--- config.mk ---
export PLATFORM = asap7
export DESIGN_NAME = mux_striping_n
export DESIGN_NICKNAME = d
export VERILOG_FILES = /design/src/rtl/mux_striping_n.sv
export SDC_FILE = /design/constraint.sdc
export NUM_CORES = 1
export LEC_CHECK = 0
export ABC_AREA = 1
export BUFFER_PORTS_ARGS = -buffer_cell BUFx4_ASAP7_75t_R
export CORE_UTILIZATION = 30
export CORNER = BC
export DETAILED_ROUTE_END_ITERATION = 16
export GPL_TIMING_DRIVEN = 0
export PLACE_DENSITY = 0.47
export SYNTH_ARGS = -nofsm -noshare
export SYNTH_HDL_FRONTEND = slang
export SYNTH_SLANG_ARGS = --single-unit
--- constraint.sdc ---
# times in ps, capacitances in fF
create_clock -name clk_nf -period 595 [get_ports clk_nf]
set_input_delay 89.25 -clock clk_nf [delete_from_list [all_inputs] [get_ports clk_nf]]
set_output_delay 89.25 -clock clk_nf [all_outputs]
set_load 10 [all_outputs]
--- src/rtl/mux_striping_n.sv ---
// mux_striping_n: merges LANES parallel lane streams into one serialized
// word stream. Each lane has its own FIFO. A read pointer walks the active
// lanes and pops at most one FIFO per clock. There are two read modes:
//   - strict round-robin, which stalls on an empty lane;
//   - skip, which jumps to the next non-empty active lane.
//
// Ports:
//   clk_nf     - sole clock (N x lane rate), rising edge
//   reset      - asynchronous, active-high
//   lane_data  - LANES packed words, lane i at [i*WIDTH +: WIDTH]
//   lane_valid - per-lane push strobe
//   lane_cnt   - active link width; 0 -> 1, >LANES -> LANES
//   skip_mode  - 0 strict round-robin, 1 skip empty lanes
//   data_out   - registered serialized word
//   valid_out  - registered, high when data_out carries a new word
//   lane_sel   - registered source lane of data_out
//   lane_full  - per-lane FIFO full (registered-state decode)
//   overflow   - per-lane sticky drop flag
module mux_striping_n #(
    parameter int LANES = 4,
    parameter int WIDTH = 32,
    parameter int DEPTH = 4
) (
    input  logic                   clk_nf,
    input  logic                   reset,
    input  logic [LANES*WIDTH-1:0] lane_data,
    input  logic [LANES-1:0]       lane_valid,
    input  logic [3:0]             lane_cnt,
    input  logic                   skip_mode,
    output logic [WIDTH-1:0]       data_out,
    output logic                   valid_out,
    output logic [2:0]             lane_sel,
    output logic [LANES-1:0]       lane_full,
    output logic [LANES-1:0]       overflow
);
    localparam int            AW       = $clog2(DEPTH);
    localparam logic [AW:0]   FULL_CNT = (AW+1)'(DEPTH);
    localparam logic [3:0]    LANES4   = 4'(LANES);

    // Per-lane heads and occupancy, padded to 8 entries so that a 3-bit
    // lane index always lands inside the array.
    logic [WIDTH-1:0] head [8];
    logic [7:0]       occ;
    logic [LANES-1:0] pop;

    logic [2:0] ptr;
    logic [3:0] eff_cnt;
    logic [2:0] start;
    logic       pick_hit;
    logic [2:0] pick_lane;
    logic [3:0] sum;
    logic [3:0] nxt;

    always_comb begin
        if (lane_cnt == 4'd0)        eff_cnt = 4'd1;
        else if (lane_cnt > LANES4)  eff_cnt = LANES4;
        else                         eff_cnt = lane_cnt;
    end

    // A pointer stranded past a shrunken link width restarts at lane 0.
    assign start = ({1'b0, ptr} >= eff_cnt) ? 3'd0 : ptr;

    always_comb begin
        pick_hit  = 1'b0;
        pick_lane = start;
        sum       = 4'd0;
        if (!skip_mode) begin
            pick_hit = occ[start];
        end else begin
            // Walk offsets from farthest to nearest so the nearest
            // non-empty lane (in scan order from start) wins.
            for (int k = LANES - 1; k >= 0; k--) begin
                sum = {1'b0, start} + 4'(k);
                if (sum >= eff_cnt) sum = sum - eff_cnt;
                if (4'(k) < eff_cnt && occ[sum[2:0]]) begin
                    pick_hit  = 1'b1;
                    pick_lane = sum[2:0];
                end
            end
        end
    end

    always_comb begin
        nxt = {1'b0, pick_lane} + 4'd1;
        if (nxt >= eff_cnt) nxt = 4'd0;
    end

    for (genvar i = 0; i < LANES; i++) begin : g_lane
        logic [WIDTH-1:0] mem [DEPTH];
        logic [AW-1:0]    rd;
        logic [AW-1:0]    wr;
        logic [AW:0]      cnt;
        logic             full;
        logic             push;
        logic             ovf;

        assign full = (cnt == FULL_CNT);
        // A same-edge pop frees the slot, so a full FIFO can still accept.
        assign push = lane_valid[i] && (!full || pop[i]);
        assign pop[i] = pick_hit && (pick_lane == 3'(i));

        assign head[i]      = mem[rd];
        assign occ[i]       = (cnt != '0);
        assign lane_full[i] = full;
        assign overflow[i]  = ovf;

        always_ff @(posedge clk_nf) begin
            if (push) mem[wr] <= lane_data[i*WIDTH +: WIDTH];
        end

        always_ff @(posedge clk_nf or posedge reset) begin
            if (reset) begin
                rd  <= '0;
                wr  <= '0;
                cnt <= '0;
                ovf <= 1'b0;
            end else begin
                if (push)   wr <= wr + 1'b1;
                if (pop[i]) rd <= rd + 1'b1;
                if (push && !pop[i])      cnt <= cnt + 1'b1;
                else if (!push && pop[i]) cnt <= cnt - 1'b1;
                if (lane_valid[i] && full && !pop[i]) ovf <= 1'b1;
            end
        end
    end

    for (genvar j = LANES; j < 8; j++) begin : g_pad
        assign head[j] = '0;
        assign occ[j]  = 1'b0;
    end

    always_ff @(posedge clk_nf or posedge reset) begin
        if (reset) begin
            data_out  <= '0;
            valid_out <= 1'b0;
            lane_sel  <= 3'd0;
            ptr       <= 3'd0;
        end else begin
            valid_out <= pick_hit;
            if (pick_hit) begin
                data_out <= head[pick_lane];
                lane_sel <= pick_lane;
                ptr      <= nxt[2:0];
            end
        end
    end
endmodule

# == After elaboration in Yosys (flattened, before gate mapping) ==
# Memories as Yosys holds them, arrays and structs flattened.
# Index checks and enable logic that the tools add are counted.
# op_classes
n_mux,51
n_addsub,24
order_cmp,17
n_eq_ne,7
n_reduce_logical,54
bitwise,1
# ops
cell,count
binary-select mux 32 bit (select 3 bit),1
two-way mux 3 bit,23
two-way mux 32 bit,2
logical AND 1 bit,28
< comparator 3 x 4 -> 1 bit (second input constant),5
two-way mux 1 bit,18
adder 2 x 1 -> 2 bit (second input constant),8
>= comparator 4 bit,4
binary-select mux 1 bit (select 3 bit),5
adder 3 x 1 -> 3 bit (second input constant),4
== test 3 bit (second input constant),4
zero test 1 bit,12
nonzero test 3 bit,4
subtractor 3 x 1 -> 3 bit (second input constant),4
subtractor 3 bit,4
adder 3 x 1 -> 4 bit (second input constant),2
adder 3 x 2 -> 4 bit (second input constant),2
>= comparator 3 x 4 -> 1 bit,2
< comparator 1 x 4 -> 1 bit (first input constant),2
< comparator 2 x 4 -> 1 bit (first input constant),2
two-way mux 4 bit,2
nonzero test 2 bit,4
== test 3 x 2 -> 1 bit (second input constant),2
>= comparator 4 bit (second input constant),1
6 further kinds,9
# word_totals
register_bits,71
mem_count,4
out_inout_bits,44
word_cells,178
ram_bits,512
# memory_table
memory,depth,word_bits,read_ports,rd_clocked_by_memory_dff,wr,line_no,rtl
g_lane[0].mem,4,32,1,0,1,89,logic [WIDTH-1:0] mem [DEPTH];
g_lane[1].mem,4,32,1,0,1,89,
g_lane[2].mem,4,32,1,0,1,89,
g_lane[3].mem,4,32,1,0,1,89,

# == Logic depth before layout (Yosys ltp) ==
# Gate-level depths: netlist of run 1.
# logic_depth
depth_word,25
ltp_mapped,24
mapped_depth_nobuf,21

# == Least setup slack after synthesis of run 1 ==
# Ideal clock, no wire load.
# synth_timing
path_kind,in2reg
from,input lane_cnt[1]
to,memory g_lane[2].mem[3][10]
stages,24
required_ps,579.9
arrival_time_ps,451.3
path_slack_ps,128.7
path_buffers,5
cell_sequence,BUFx4f -> INVx1 -> OAI21x1 -> INVx1 -> OAI21x1 -> NAND2x2 -> BUFx6f -> NOR2x1 -> NAND2x2 -> NAND2x2 -> INVx1 -> OAI21x1 -> NOR2x1 -> INVx1 -> AOI21x1 -> NOR2x1 -> BUFx6f -> AOI21x1 -> AOI21x1 -> NOR2x2 -> NAND2x1 -> BUFx3 -> BUFx6f -> OAI21x1
# synth_via
elab_chain_len,23
# synth_rtl
element,line_no,rtl
from (decl),28,"input logic [3:0] lane_cnt,"
> comparator 4 x 3 -> 1 bit,56,else if (lane_cnt > LANES4) eff_cnt = LANES4;
two-way mux 4 bit,56,
two-way mux 4 bit (*),55,if (lane_cnt == 4'd0) eff_cnt = 4'd1;
>= comparator 3 x 4 -> 1 bit,61,"assign start = ({1'b0, ptr} >= eff_cnt) ? 3'd0 : ptr;"
two-way mux 3 bit,61,
adder 3 x 2 -> 4 bit,73,"sum = {1'b0, start} + 4'(k);"
>= comparator 4 bit or subtractor 3 bit (tied branches),74,if (sum >= eff_cnt) sum = sum - eff_cnt;
two-way mux 3 bit,74,
(+4 left out),-,
two-way mux 3 bit (4 in a row),75,if (4'(k) < eff_cnt && occ[sum[2:0]]) begin
two-way mux 3 bit,67,if (!skip_mode) begin
== test 3 x 2 -> 1 bit,100,assign pop[i] = pick_hit && (pick_lane == 3'(i));
logical AND 1 bit (*),100,
logical OR 1 bit (*),99,assign push = lane_valid[i] && (!full || pop[i]);
logical AND 1 bit (*),99,
two-way mux 1 bit (*),108,if (push) mem[wr] <= lane_data[i*WIDTH +: WIDTH];
two-way mux 1 bit (implied by the code) (*),108,
to (decl),89,
# Every way passes the cells marked *; elsewhere a longest branch is shown, timed or not. The select of a mux whose other input is x is not followed.

# == Worst setup path after layout of run 1 ==
# layout_timing
from,register ptr[1]
to,register data_out[21]
# layout_via
elab_chain_len,18
# layout_rtl
element,line_no,rtl
from (decl),46,logic [2:0] ptr;
from (signal assigned),143,ptr <= nxt[2:0];
>= comparator 3 x 4 -> 1 bit,61,
two-way mux 3 bit (*),61,
adder 3 x 2 -> 4 bit,73,
>= comparator 4 bit or subtractor 3 bit (tied branches),74,
two-way mux 3 bit,74,
two-way mux 3 bit,67,
binary-select mux 1 bit (select 3 bit),75,
two-way mux 1 bit (implied by the code),75,
logical AND 1 bit,75,
two-way mux 3 bit (4 in a row),75,
two-way mux 3 bit,67,
NOT 3 -> 4 bit (implied by the code),141,data_out <= head[pick_lane];
binary-select mux 32 bit (select 3 bit),141,
two-way mux 32 bit (implied by the code) (2 in a row),141,
to (signal assigned),141,
to (decl),30,"output logic [WIDTH-1:0] data_out,"
# Marks and branches as above.
# A chain may end at the register's enable or synchronous reset.

==> results.md, run 1 <==
- The origin of the worst setup path is ptr[1].
- The count of warnings emitted by yosys is 1.
- The detail route stage leaves a number of antenna-violating nets equal to 0.
- The via count normalized by instance count is 7.38.
- The end of the worst register-to-register path is data_out[21].
- The number of setup buffers added after CTS is 0.
- The clock slew seen by the registers of the worst setup and hold paths is 15 ps.
- Summing all multi-input logic gate instances after layout gives 244 um^2.
- The remaining global-route overflow is 0.
- The routed layout has 32992 vias.
- Clock tree synthesis found a total of 581 sinks.
- The total of cells resized after clock tree synthesis is 0.
- The iteration-0 DRC count of the detailed router is 408.
- The final count of pins violating max slew is 0.
- The number of antenna diodes in the final layout is 0.
- The die area is 1730 um^2.
- Once layout is complete, the utilization of the core stands at 33.3%.
- The number of buffers inserted by port buffering is 180.
- The synthesized area divided by synthesized cell count is 0.124 um^2.
- The clock root buffer is BUFx8.
- The worst register-to-register path begins at ptr[1].
- The ratio of cells with drive above 1 in the final layout is 19.5%.
- The static power due to leakage is 0.282 uW.
- Setup violations remaining at the end of the flow were counted as 0.
- Along the worst path, the maximum fanout reaches 10.
- The H-tree generated during clock tree synthesis spans 2 levels.
- In the final layout, flip-flops and latches occupy 175 um^2.
- Data on the critical path arrives at its endpoint at 571 ps.
- Dividing total power by cell area gives a power density of 20500 nW/um^2.
- The type of destination of the critical path is a register.
- The number of fill cells is 7737.
- The worst setup path is launched from a register.
- The final critical path takes up 86.5% of the cycle.
- Entering global routing, the biggest net connects 36 pins.
- The classification of the worst setup path is register to register.
- Measured in cells, the most critical reg-to-reg path has a length of 22.
- The placeable core region is 1560 um^2.
- The required time at the endpoint of the critical path is 651 ps.
- The wire length of the first global-routing pass is 19200 um.
- The end point of the critical path is data_out[21].
- The die width is 41.6 um.
- The maximum number of buffers from clock root to sink is 3.
- Counting flops and latches in the post-synthesis netlist gives 581.
- The wire-length estimate of the detail-placed layout is 10300 um.
- The top cell types in the final layout, fill and taps aside, are INVx1, OAI21x1, DFFHQNx1, AO21x1, NAND2x1.
- The final period demand of the worst path is 515 ps.
- The first detailed-routing pass took 4 iterations.
- The total placed instance area is 503 um^2.
- For this run, the register share of the synthesized area comes to 37.3%.
- The peak ir drop on the vdd network is 0.00459 V.
- The later pin in the worst-skew pair is clocked with a latency of 78 ps.
- In this run the count of I/O pins placed on the die edge is 183.
- Relative to the synthesized area, the layout overhead comes to 10.4%.
- The final RePlAce weighted congestion is 0.567.
- Summed over all failing endpoints, the final setup total negative slack is 0 ps.
- At the pin with the least slew margin, the transition time is 95.0 ps.
- The tool flagged a number of max-cap violations equal to 0.
- The floorplan has 146 rows.
- The starting density of the core is 30.2%.
- The achievable frequency is 1940 MHz.
- The via count of the first global-routing pass is 29379.
- The flow ran to the end, and the final reports show no timing, DRC or antenna violations.
- After clock tree synthesis, the flow added hold-fix buffers numbering 0.
- The class of the tightest hold or removal check is input port to asynchronous set/reset pin.
- The number of standard cells after synthesis is 3790.
- The cell area that synthesis handed to floorplanning was 471 um^2.
- After synthesis, the netlist uses 31 different library cells.
- The commonest non-fill, non-tap cell in the layout is INVx1.
- The setup slack on the worst flop-to-flop path is 80 ps.
- Summed over all layers, the routed wires come to 13600 um.
- The CTS tree is done.
- Counting the buffers created by CTS gives 36.
- Global routing consumed, over all layers together, 9.33% of the routing resources.
- In the final design database the tool counted 4217 nets.
- The average wire per cell in the routed design is 3.05 um.
- The number of hold-slack violations in the final timing report is 0.
- The die is 41.6 um tall.
- Clock skew on the completed layout was measured at 8.75 ps.
- The worst pin sits at a relative slew slack of 70.3%.
- The design area is 519 um^2.
- Setup repair after global routing left no endpoint under its margin.
- The DRC violations left is 0.
==> worst max-delay path, stage by stage (launching register included) <==
cell and delay, ps:
DFFASRHQNx1 62, INVx1 23, OAI21x1 12, INVx1 11
OAI21x1 20, NAND2x2 15, BUFx6f 19, NOR2x1 13
NAND2x2 16, NAND2x2 12, INVx1 14, OAI21x1 15
NOR2x1 15, OAI21x1 12, NAND2x1 14, NAND2x1 8
AOI21x1 34, NAND2x1 44, INVx2 29, BUFx2 35
NAND2x1 13, AND3x1 23, AOI22x1 14
==> where the power goes <==
part	internal, uW	switching (uW)	leakage (uW)
Combinational	2280	3870	0.180
Clock	696	587	0.0151
Sequential	2830	359	0.0878
Total	5800	4820	0.282
==> flip-flops by register name (all words and copies together) (netlist names) <==
signal	cells
data_out	32
g_lane.cnt	12
g_lane.mem	512
g_lane.ovf	4
g_lane.rd	8
g_lane.wr	8
lane_sel	2
ptr	2
valid_out	1
==> stage by stage <==
step / total power [uW] / hold WS (ps) / instances / setup slack (ps)
2_1_floorplan: 8360 / 35.9 / 3858 / 129
3_3_place_gp: 9400 / 39.4 / 4404 / 34.9
3_5_place_dp: 9420 / 39.3 / 4406 / 32.4
4_1_cts: 10700 / 10.1 / 4472 / 79.5
5_1_grt: 11000 / 13.7 / 4472 / 53.2
6_report: 10600 / 19.2 / 4472 / 80.1
==> worst min-delay path by stage <==
stage / startpoint / end / depth (start not counted)
2_1_floorplan: g_lane[3].ovf / g_lane[3].ovf / 1
3_3_place_gp: data_out[3] / data_out[3] / 1
3_5_place_dp: data_out[2] / data_out[2] / 1
4_1_cts: reset / g_lane[2].rd[0] / 2
5_1_grt: reset / g_lane[2].rd[0] / 2
6_report: reset / g_lane[2].rd[0] / 2
==> logic make-up (layout without fill, tap and decap cells) <==
logic type,after synthesis,after routing,synth area share (%)
AO/OA/AOI/OAI,1447,1447,32.9
buffers and inverters,956,1204,10.9
AND/OR/NAND/NOR,779,779,18.1
flip-flops,581,581,37.3
XOR/XNOR,25,25,0.852
other,2,70,0.0186
==> cell usage after synthesis <==
master,count,area share (%)
AND2x2,15,0.28
AND3x1,41,0.76
AND5x1,2,0.050
AO21x1,412,7.7
AOI21x1,126,3.1
AOI22x1,32,0.99
BUFx2,229,3.5
BUFx3,29,0.54
BUFx4f,1,0.025
BUFx6f,13,0.40
DFFASRHQNx1,69,5.6
DFFHQNx1,512,32
INVx1,678,6.3
INVx2,6,0.074
NAND2x1,376,7.0
NAND2x2,14,0.43
NAND3x1,145,4.9
NOR2x1,107,2.0
NOR2x2,3,0.093
NOR3x1,71,2.4
NOR3x2,1,0.062
OA211x2,1,0.025
OA21x2,212,4.6
OAI21x1,662,16
OAI22x1,2,0.062
OR2x2,3,0.056
OR5x1,1,0.025
TIEHIx1,1,0.0093
TIELOx1,1,0.0093
XNOR2x2,3,0.10
XOR2x2,22,0.75
==> layer usage <==
layer  wire length, um  share of wire, %  global-route usage [%]
M3                6440                47                    18.5
M7                   0                 0                       0
M2                6000                44                    23.2
M4                 942               6.9                    2.31
M6                   0                 0                       0
M5                 259               1.9                    1.38
==> area by class of cell <==
type,instances,area share (%)
Multi-Input combinational cell,2251,46.9
Sequential cell,581,33.8
Inverter,684,5.78
Buffer,272,4.09
Timing Repair Buffer,182,3.66
Clock buffer,57,2.82
Tap cell,366,2.05
Tie cell,70,0.589
Clock inverter,9,0.281
No activity file was read; power rests on OpenSTA's default activity.
==> run 2: changes to the inputs <==
==> constraint.sdc (replaced) <==
# times in ps, capacitances in fF
create_clock -name clk_nf -period 480 [get_ports clk_nf]
set_input_delay 72 -clock clk_nf [delete_from_list [all_inputs] [get_ports clk_nf]]
set_output_delay 72 -clock clk_nf [all_outputs]
set_load 10 [all_outputs]
==> results.md, run 2 (same netlist as run 1, synthesis figures left out) <==
- The buffer and inverter count on the worst path is 6 (unchanged).
- The overall routing resource usage was 9.35% (was 9.33%).
- The DRC violations left is 0 (unchanged).
- The remaining global-route overflow came to 0 (unchanged).
- The clock root buffer is BUFx8 (unchanged).
- The largest net degree at the start of global routing is 36 (unchanged).
- The power density over the cells came to 25400 nW/um^2 (was 20500 nW/um^2).
- The normalized max-slew margin is 70.4% (was 70.3%).
- The synthesis-to-layout area growth was 11.1% (was 10.4%).
- The arrival time reported for the critical path endpoint is 529 ps (was 571 ps).
- The static power due to leakage came to 0.286 uW (was 0.282 uW).
- Crit path cell chain: BUFx3 > AOI21x1 > OAI21x1 > NAND2x2 > BUFx6f > NOR2x1 > NAND2x2 > NAND2x2 > INVx1 > OAI21x1 > NOR2x1 > INVx1 > AOI21x1 > NOR2x1 > BUFx6f > NOR2x1 > AOI21x1 > NOR2x1 > NAND2x2 > BUFx2 > NAND2x1 > OAI21x1 (was INVx1 > OAI21x1 > INVx1 > OAI21x1 > NAND2x2 > BUFx6f > NOR2x1 > NAND2x2 > NAND2x2 > INVx1 > OAI21x1 > NOR2x1 > OAI21x1 > NAND2x1 > NAND2x1 > AOI21x1 > NAND2x1 > INVx2 > BUFx2 > NAND2x1 > AND3x1 > AOI22x1).
- Commonest cells after routing, fill and taps aside: INVx1, OAI21x1, DFFHQNx1, AO21x1, NAND2x1 (unchanged).
- The later-pin clock latency in the skew report was 78 ps (about the same).
- Run status: complete, no violations (unchanged).
- The required time at the endpoint of the critical path came to 542 ps (was 651 ps).
- The total clock sinks came to 581 (unchanged).
- The number of nets in the layout is 4242 (was 4217).
- The final count of pins violating max slew is 0 (unchanged).
- The die area came to 1730 um^2 (unchanged).
- The max-capacitance violation count came to 0 (unchanged).
- The end point of the critical path is g_lane[1].mem[0][25] (was data_out[21]).
- The beginning of the worst register-to-register path is ptr[1] (unchanged).
- The detailed-placement wirelength estimate is 10300 um (unchanged).
- The family of cells with the greatest summed delay on the critical path is simple AND/OR/NAND/NOR gates (unchanged).
- The final period demand of the worst path is 467 ps (was 515 ps).
- The average wire per cell in the routed design is 3.04 um (was 3.05 um).
- The peak ir drop on the vdd network came to 0.00572 V (was 0.00459 V).
- The wire length of the first global-routing pass was 19200 um (about the same).
- The detailed-router iteration count before antenna repair is 4 (unchanged).
- The placeable core region is 1560 um^2 (unchanged).
- The via count of the first global-routing pass is 29431 (was 29379).
- In this design, the critical path's most frequently occurring cell is NOR2x1.
- The iteration-0 DRC count of the detailed router is 401 (was 408).
- The highest fanout seen on the critical path was 10 (unchanged).
- The final routed wirelength across all metal layers was 13700 um (was 13600 um).
- The origin of the worst setup path is ptr[1] (unchanged).
- The via count is 33206 (was 32992).
- The setup slack on the worst flop-to-flop path is 13 ps (was 80 ps).
- The via count normalized by instance count was 7.38 (about the same).
- The type of origin of the critical path is a register (unchanged).
- The register name with the most flops is g_lane.mem (unchanged).
- The ratio of cells with drive above 1 in the final layout was 20.2% (was 19.5%).
- The type of destination of the critical path is a register (unchanged).
- The slowest library cell on the worst path is DFFASRHQNx1 (unchanged).
- The design area is 523 um^2 (was 519 um^2).
- The count of antenna diodes in the layout is 0 (unchanged).
- The achievable frequency was 2140 MHz (was 1940 MHz).
- The number of primary I/O pins is 183 (unchanged).
- The minimum setup slack after placement is -65.4 ps (was 32.4 ps).
- The end of the worst register-to-register path is g_lane[1].mem[0][25] (was data_out[21]).
- The logic depth of the worst register-to-register path is 22 (unchanged).
- The delay of the slowest cell on the worst path came to 51 ps (was 62 ps).
- The transition at the pin with the smallest max-transition slack is 94.7 ps (was 95.0 ps).
- The final RePlAce weighted congestion is 0.567 (unchanged).
- The number of cells on the critical path is 22 (unchanged).
- The CTS tree is done (unchanged).
- The final setup violation count came to 0 (unchanged).
- The maximum number of buffers from clock root to sink is 3 (unchanged).
- The clock slew seen by the registers of the worst setup and hold paths was 15 ps (about the same).
- Setup repair after global routing missed its margin: true (was false).
- The number of placement rows is 146 (unchanged).
- The starting density of the core is 30.2% (unchanged).
- The number of buffers inserted during clock tree synthesis is 36 (unchanged).
- The number of flip-flops in the largest register is 512 (unchanged).
- The classification of the worst setup path was register to register (unchanged).
- The class of the tightest hold or removal check is input port to asynchronous set/reset pin (unchanged).
- The height of the die was 41.6 um (unchanged).
- The total placed instance area is 503 um^2 (unchanged).
- The worst clock skew on the final layout is 9.38 ps (was 8.75 ps).
- The number of nets with antenna violations after detailed routing is 0 (unchanged).
- The number of hold-slack violations in the final timing report came to 0 (unchanged).
- Largest registers: g_lane.mem: 512 flops, data_out: 32 flops, g_lane.cnt: 12 flops (unchanged).
- The commonest non-fill, non-tap cell in the layout was INVx1 (unchanged).
- The number of buffers inserted by port buffering is 180 (unchanged).
- The slack of the critical path is 13.5 ps (was 80.1 ps).
- The ratio of final minimum period to clock period is 97.2% (was 86.5%).
- The depth of the CTS H-tree is 2 (unchanged).
- The die width came to 41.6 um (unchanged).
[run 2: cell types whose count changed in the layout (fill, tap and decap cells not counted), moves of 2 or more]
cell     delta
BUFx3      +16
BUFx6f      +7
BUFx4f      +6
BUFx2       -4
NAND2x1     -4
NAND2x2     +4
NOR2x1      -3
NOR2x2      +3
NAND3x1     -2
NAND3x2     +2
[run 2: how the worst min path moves through the flow]
stage | startpoint | endpoint | slack, ps | cells past startpoint
2_1_floorplan | g_lane[3].ovf | g_lane[3].ovf | 36 | 1
3_3_place_gp | data_out[3] | data_out[3] | 39 | 1
3_5_place_dp | data_out[2] | data_out[2] | 39 | 1
4_1_cts | reset | g_lane[2].rd[0] | 5 | 3
5_1_grt | lane_data[41] | g_lane[1].mem[2][9] | 9 | 3
6_report | reset | g_lane[2].rd[0] | 15 | 3
[run 2: layer usage]
metal  global-route usage [%]  routed length [um]  vias to the layer above
M1                          -                   -                    12740
M2                       23.3                6010                    18984
M3                       18.5                6440                     1297
M4                       2.31                 966                      181
M5                       1.38                 258                        4
M6                          0                   0                        0
M7                          0                   0                        -
[run 2: where the power goes]
group / switching [uW] / total (uW) / internal, uW / leakage, uW
Clock: 727 / 1590 / 863 / 0.0151
Sequential: 444 / 3950 / 3500 / 0.0878
Combinational: 4840 / 7720 / 2890 / 0.184
[run 2: final cells by class]
| class | count | area (um^2) |
|---|---|---|
| plain buffers | 272 | 21.5 |
| clock buffers | 57 | 14.7 |
| clock inverters | 9 | 1.46 |
| fillers | 7747 | 1040 |
| inverters | 684 | 30.0 |
| multi-input cells | 2251 | 245 |
| flip-flops and latches | 581 | 175 |
| well taps | 366 | 10.7 |
| tie cells | 70 | 3.06 |
| repair buffers | 207 | 21.5 |
[run 2: timing repair]
item / CTS / global route
endpoints found under the hold margin: 5 / 0
endpoints found under the setup margin: 491 / 405
pin swaps: 3 / 4
setup buffers: 8 / 16
hold buffers: 1 / 0
gates resized for setup: 6 / 19
[run 2: worst reg2reg max path: cells and delay by family (launching register included)]
| family | cells | stage delay (ps) |
|---|---|---|
| AND/OR/NAND/NOR | 10 | 184 |
| flip-flops | 1 | 51 |
| buffers and inverters | 6 | 122 |
| AO/OA/AOI/OAI | 6 | 98 |
[run 2: metrics by stage]
step / util, % / std cells / hold slack (ps) / power, uW / setup TNS, ps
CTS: 33.4 / 4481 / 5.02 / 13300 / 0
global route: 33.5 / 4497 / 8.61 / 13700 / -1.21
global placement: 32.2 / 4404 / 39.4 / 11700 / -21626
detailed placement: 32.3 / 4406 / 39.3 / 11700 / -21427
finish: 33.5 / 4497 / 15.0 / 13300 / 0
floorplan: - / 3858 / 35.9 / 10400 / 0
==> run 3: changes to the inputs <==
--- a/config.mk
+++ b/config.mk
@@ -7,11 +7,12 @@
 export LEC_CHECK = 0
 export ABC_AREA = 1
 export BUFFER_PORTS_ARGS = -buffer_cell BUFx4_ASAP7_75t_R
-export CORE_UTILIZATION = 30
+export CORE_ASPECT_RATIO = 0.75
+export CORE_UTILIZATION = 62
 export CORNER = BC
 export DETAILED_ROUTE_END_ITERATION = 16
 export GPL_TIMING_DRIVEN = 0
-export PLACE_DENSITY = 0.47
+export PLACE_DENSITY = 0.83
 export SYNTH_ARGS = -nofsm -noshare
 export SYNTH_HDL_FRONTEND = slang
 export SYNTH_SLANG_ARGS = --single-unit
==> results.md, run 3 (same netlist as run 1, synthesis figures left out) <==
- The CTS tree is done (unchanged).
- The synthesis-to-layout area growth is 9.21% (was 11.1%).
- The later-pin clock latency in the skew report is 83 ps (was 78 ps).
- The height of the die is 25.9 um (was 41.6 um).
- The power density over the cells is 25000 nW/um^2 (was 25400 nW/um^2).
- The ratio of cells with drive above 1 in the final layout was 19.7% (was 20.2%).
- The clock root buffer is BUFx8 (unchanged).
- The required time at the endpoint of the critical path is 543 ps (was 542 ps).
- The number of hold-slack violations in the final timing report is 0 (unchanged).
- The logic depth of the worst register-to-register path was 22 (unchanged).
- The via count of the first global-routing pass is 29607 (was 29431).
- The total clock sinks came to 581 (unchanged).
- The depth of the CTS H-tree is 1 (was 2).
- The worst hold path was traced through 2 stages.
- The remaining global-route overflow was 0 (unchanged).
- The type of destination of the critical path is a register (unchanged).
- The cts-stage hold buffer count is 0 (was 1).
- The maximum number of buffers from clock root to sink is 3 (unchanged).
- The detailed-placement wirelength estimate is 8600 um (was 10300 um).
- The design area came to 514 um^2 (was 523 um^2).
- The number of nets in the layout is 4226 (was 4242).
- The number of nets with antenna violations after detailed routing is 0 (unchanged).
- The static power due to leakage is 0.280 uW (was 0.286 uW).
- The final RePlAce weighted congestion is 0.622 (was 0.567).
- The number of buffers inserted during clock tree synthesis is 28 (was 36).
- The peak ir drop on the vdd network was 0.0110 V (was 0.00572 V).
- The die area is 874 um^2 (was 1730 um^2).
- The starting density of the core was 62.4% (was 30.2%).
- The arrival time reported for the critical path endpoint is 532 ps (was 529 ps).
- The ratio of final minimum period to clock period is 97.6% (was 97.2%).
- The number of placement rows was 88 (was 146).
- The via count normalized by instance count is 7.81 (was 7.38).
- The largest net degree at the start of global routing is 36 (unchanged).
- The normalized max-slew margin is 52.6% (was 70.4%).
- The final setup violation count is 0 (unchanged).
- The wire length of the first global-routing pass came to 16700 um (was 19200 um).
- The iteration-0 DRC count of the detailed router is 587 (was 401).
- The via count is 33822 (was 33206).
- The number of primary I/O pins came to 183 (unchanged).
- Largest registers: g_lane.mem: 512 flops, data_out: 32 flops, g_lane.cnt: 12 flops (unchanged).
- The detailed-router iteration count before antenna repair came to 4 (unchanged).
- The DRC violations left is 0 (unchanged).
- The classification of the worst setup path was register to register (unchanged).
- The total placed instance area came to 499 um^2 (was 503 um^2).
- The average wire per cell in the routed design is 2.61 um (was 3.04 um).
- The final period demand of the worst path came to 469 ps (was 467 ps).
- Commonest cells after routing, fill and taps aside: INVx1, OAI21x1, DFFHQNx1, AO21x1, NAND2x1 (unchanged).
- The class of the tightest hold or removal check was input port to register (was input port to asynchronous set/reset pin).
- The number of flip-flops in the largest register came to 512 (unchanged).
- The placeable core region is 754 um^2 (was 1560 um^2).
- The achievable frequency is 2130 MHz (was 2140 MHz).
- The die width is 33.8 um (was 41.6 um).
- The worst clock skew on the final layout is 12.0 ps (was 9.38 ps).
- The count of antenna diodes in the layout came to 0 (unchanged).
- The final count of pins violating max slew was 0 (unchanged).
- The transition at the pin with the smallest max-transition slack is 152 ps (was 94.7 ps).
- The max-capacitance violation count is 0 (unchanged).
- The final routed wirelength across all metal layers is 11300 um (was 13700 um).
- The worst hold slack came to 10.6 ps (was 15.0 ps).
- The overall routing resource usage is 15.2% (was 9.35%).
- The commonest non-fill, non-tap cell in the layout is INVx1 (unchanged).
- The register name with the most flops was g_lane.mem (unchanged).
- The highest fanout seen on the critical path is 10 (unchanged).
- The number of buffers inserted by port buffering is 180 (unchanged).
- Run status: complete, no violations (unchanged).
- The clock slew seen by the registers of the worst setup and hold paths came to 23 ps (was 15 ps).
- The type of origin of the critical path is a register (unchanged).
-- run 3: changes by cell type in the layout (fill, tap and decap cells not counted), sizes merged --
cell / before / now
CKINVDC: 3 / 7
INV: 690 / 694
BUF: 536 / 506
-- run 3: layout make-up --
class	instances	area, um^2
Buffer	272	21.2
Clock buffer	35	9.72
Clock inverter	17	3.12
Fill cell	3989	240
Inverter	684	30.0
Multi-Input combinational cell	2251	244
Sequential cell	581	175
Tap cell	221	6.44
Tie cell	70	3.06
Timing Repair Buffer	199	20.5
-- run 3: path summary, 6_finish.rpt --
kind / from / to / slack [ps]
worst max-delay path: ptr[1] / g_lane[3].mem[2][7] / 11
worst min-delay path: lane_valid[2] / g_lane[2].ovf / 11
worst max register to register: ptr[1] / g_lane[3].mem[2][7] / 11
worst min register to register: g_lane[3].ovf / g_lane[3].ovf / 38
max in group asynchronous: reset / g_lane[1].rd[1] / 366
min in group asynchronous: reset / g_lane[2].ovf / 18
-- run 3: power breakdown --
group          switching (uW)  internal [uW]  leakage, uW
Sequential                444           3490       0.0878
Clock                     684            604       0.0111
Combinational            4770           2880        0.182
-- run 3: layer usage --
| metal | routed length (um) | vias up | GRT usage (%) |
|---|---|---|---|
| M1 | - | 12702 | - |
| M2 | 4020 | 18375 | 37.5 |
| M3 | 5270 | 2516 | 29.6 |
| M4 | 1800 | 223 | 5.28 |
| M5 | 205 | 6 | 1.72 |
| M6 | 14 | 0 | 0 |
| M7 | 0 | - | 0 |
-- run 3: stage by stage --
stage / power, uW / setup TNS (ps) / instances / setup WS (ps) / utilization [%]
finish: 12900 / 0 / 4330 / 11.4 / 68.1
global route: 13200 / -0.384 / 4330 / -0.227 / 68.1
CTS: 12800 / 0 / 4317 / 0.119 / 67.9
detailed placement: 11500 / -15512 / 4260 / -50.0 / 66.1
global placement: 11400 / -13886 / 4259 / -46.6 / 66.1
floorplan: 10400 / 0 / 3858 / 30.9 / -
-- run 3: critical path, cell delays in order (launching register included) --
cell and delay [ps]:
DFFASRHQNx1 50, INVx1 18, OAI21x1 12, INVx1 12
OAI21x1 18, NAND2x2 14, BUFx6f 19, NOR2x1 13
NAND2x2 16, NAND2x2 12, INVx1 13, OAI21x1 15
NOR2x1 15, OAI21x1 12, AOI21x1 12, OAI21x1 31
NAND3x2 25, NAND2x1 17, NAND2x2 21, BUFx3 26
BUFx2 34, OAI21x1 13, OAI21x1 7
-- run 3: what timing repair did --
| action | in CTS | in global routing |
|---|---|---|
| gates resized for setup | 4 | 3 |
| pin swaps | 1 | 4 |
| setup buffers | 5 | 13 |
| hold endpoints to repair | 0 | 0 |
| setup endpoints to repair | 254 | 347 |
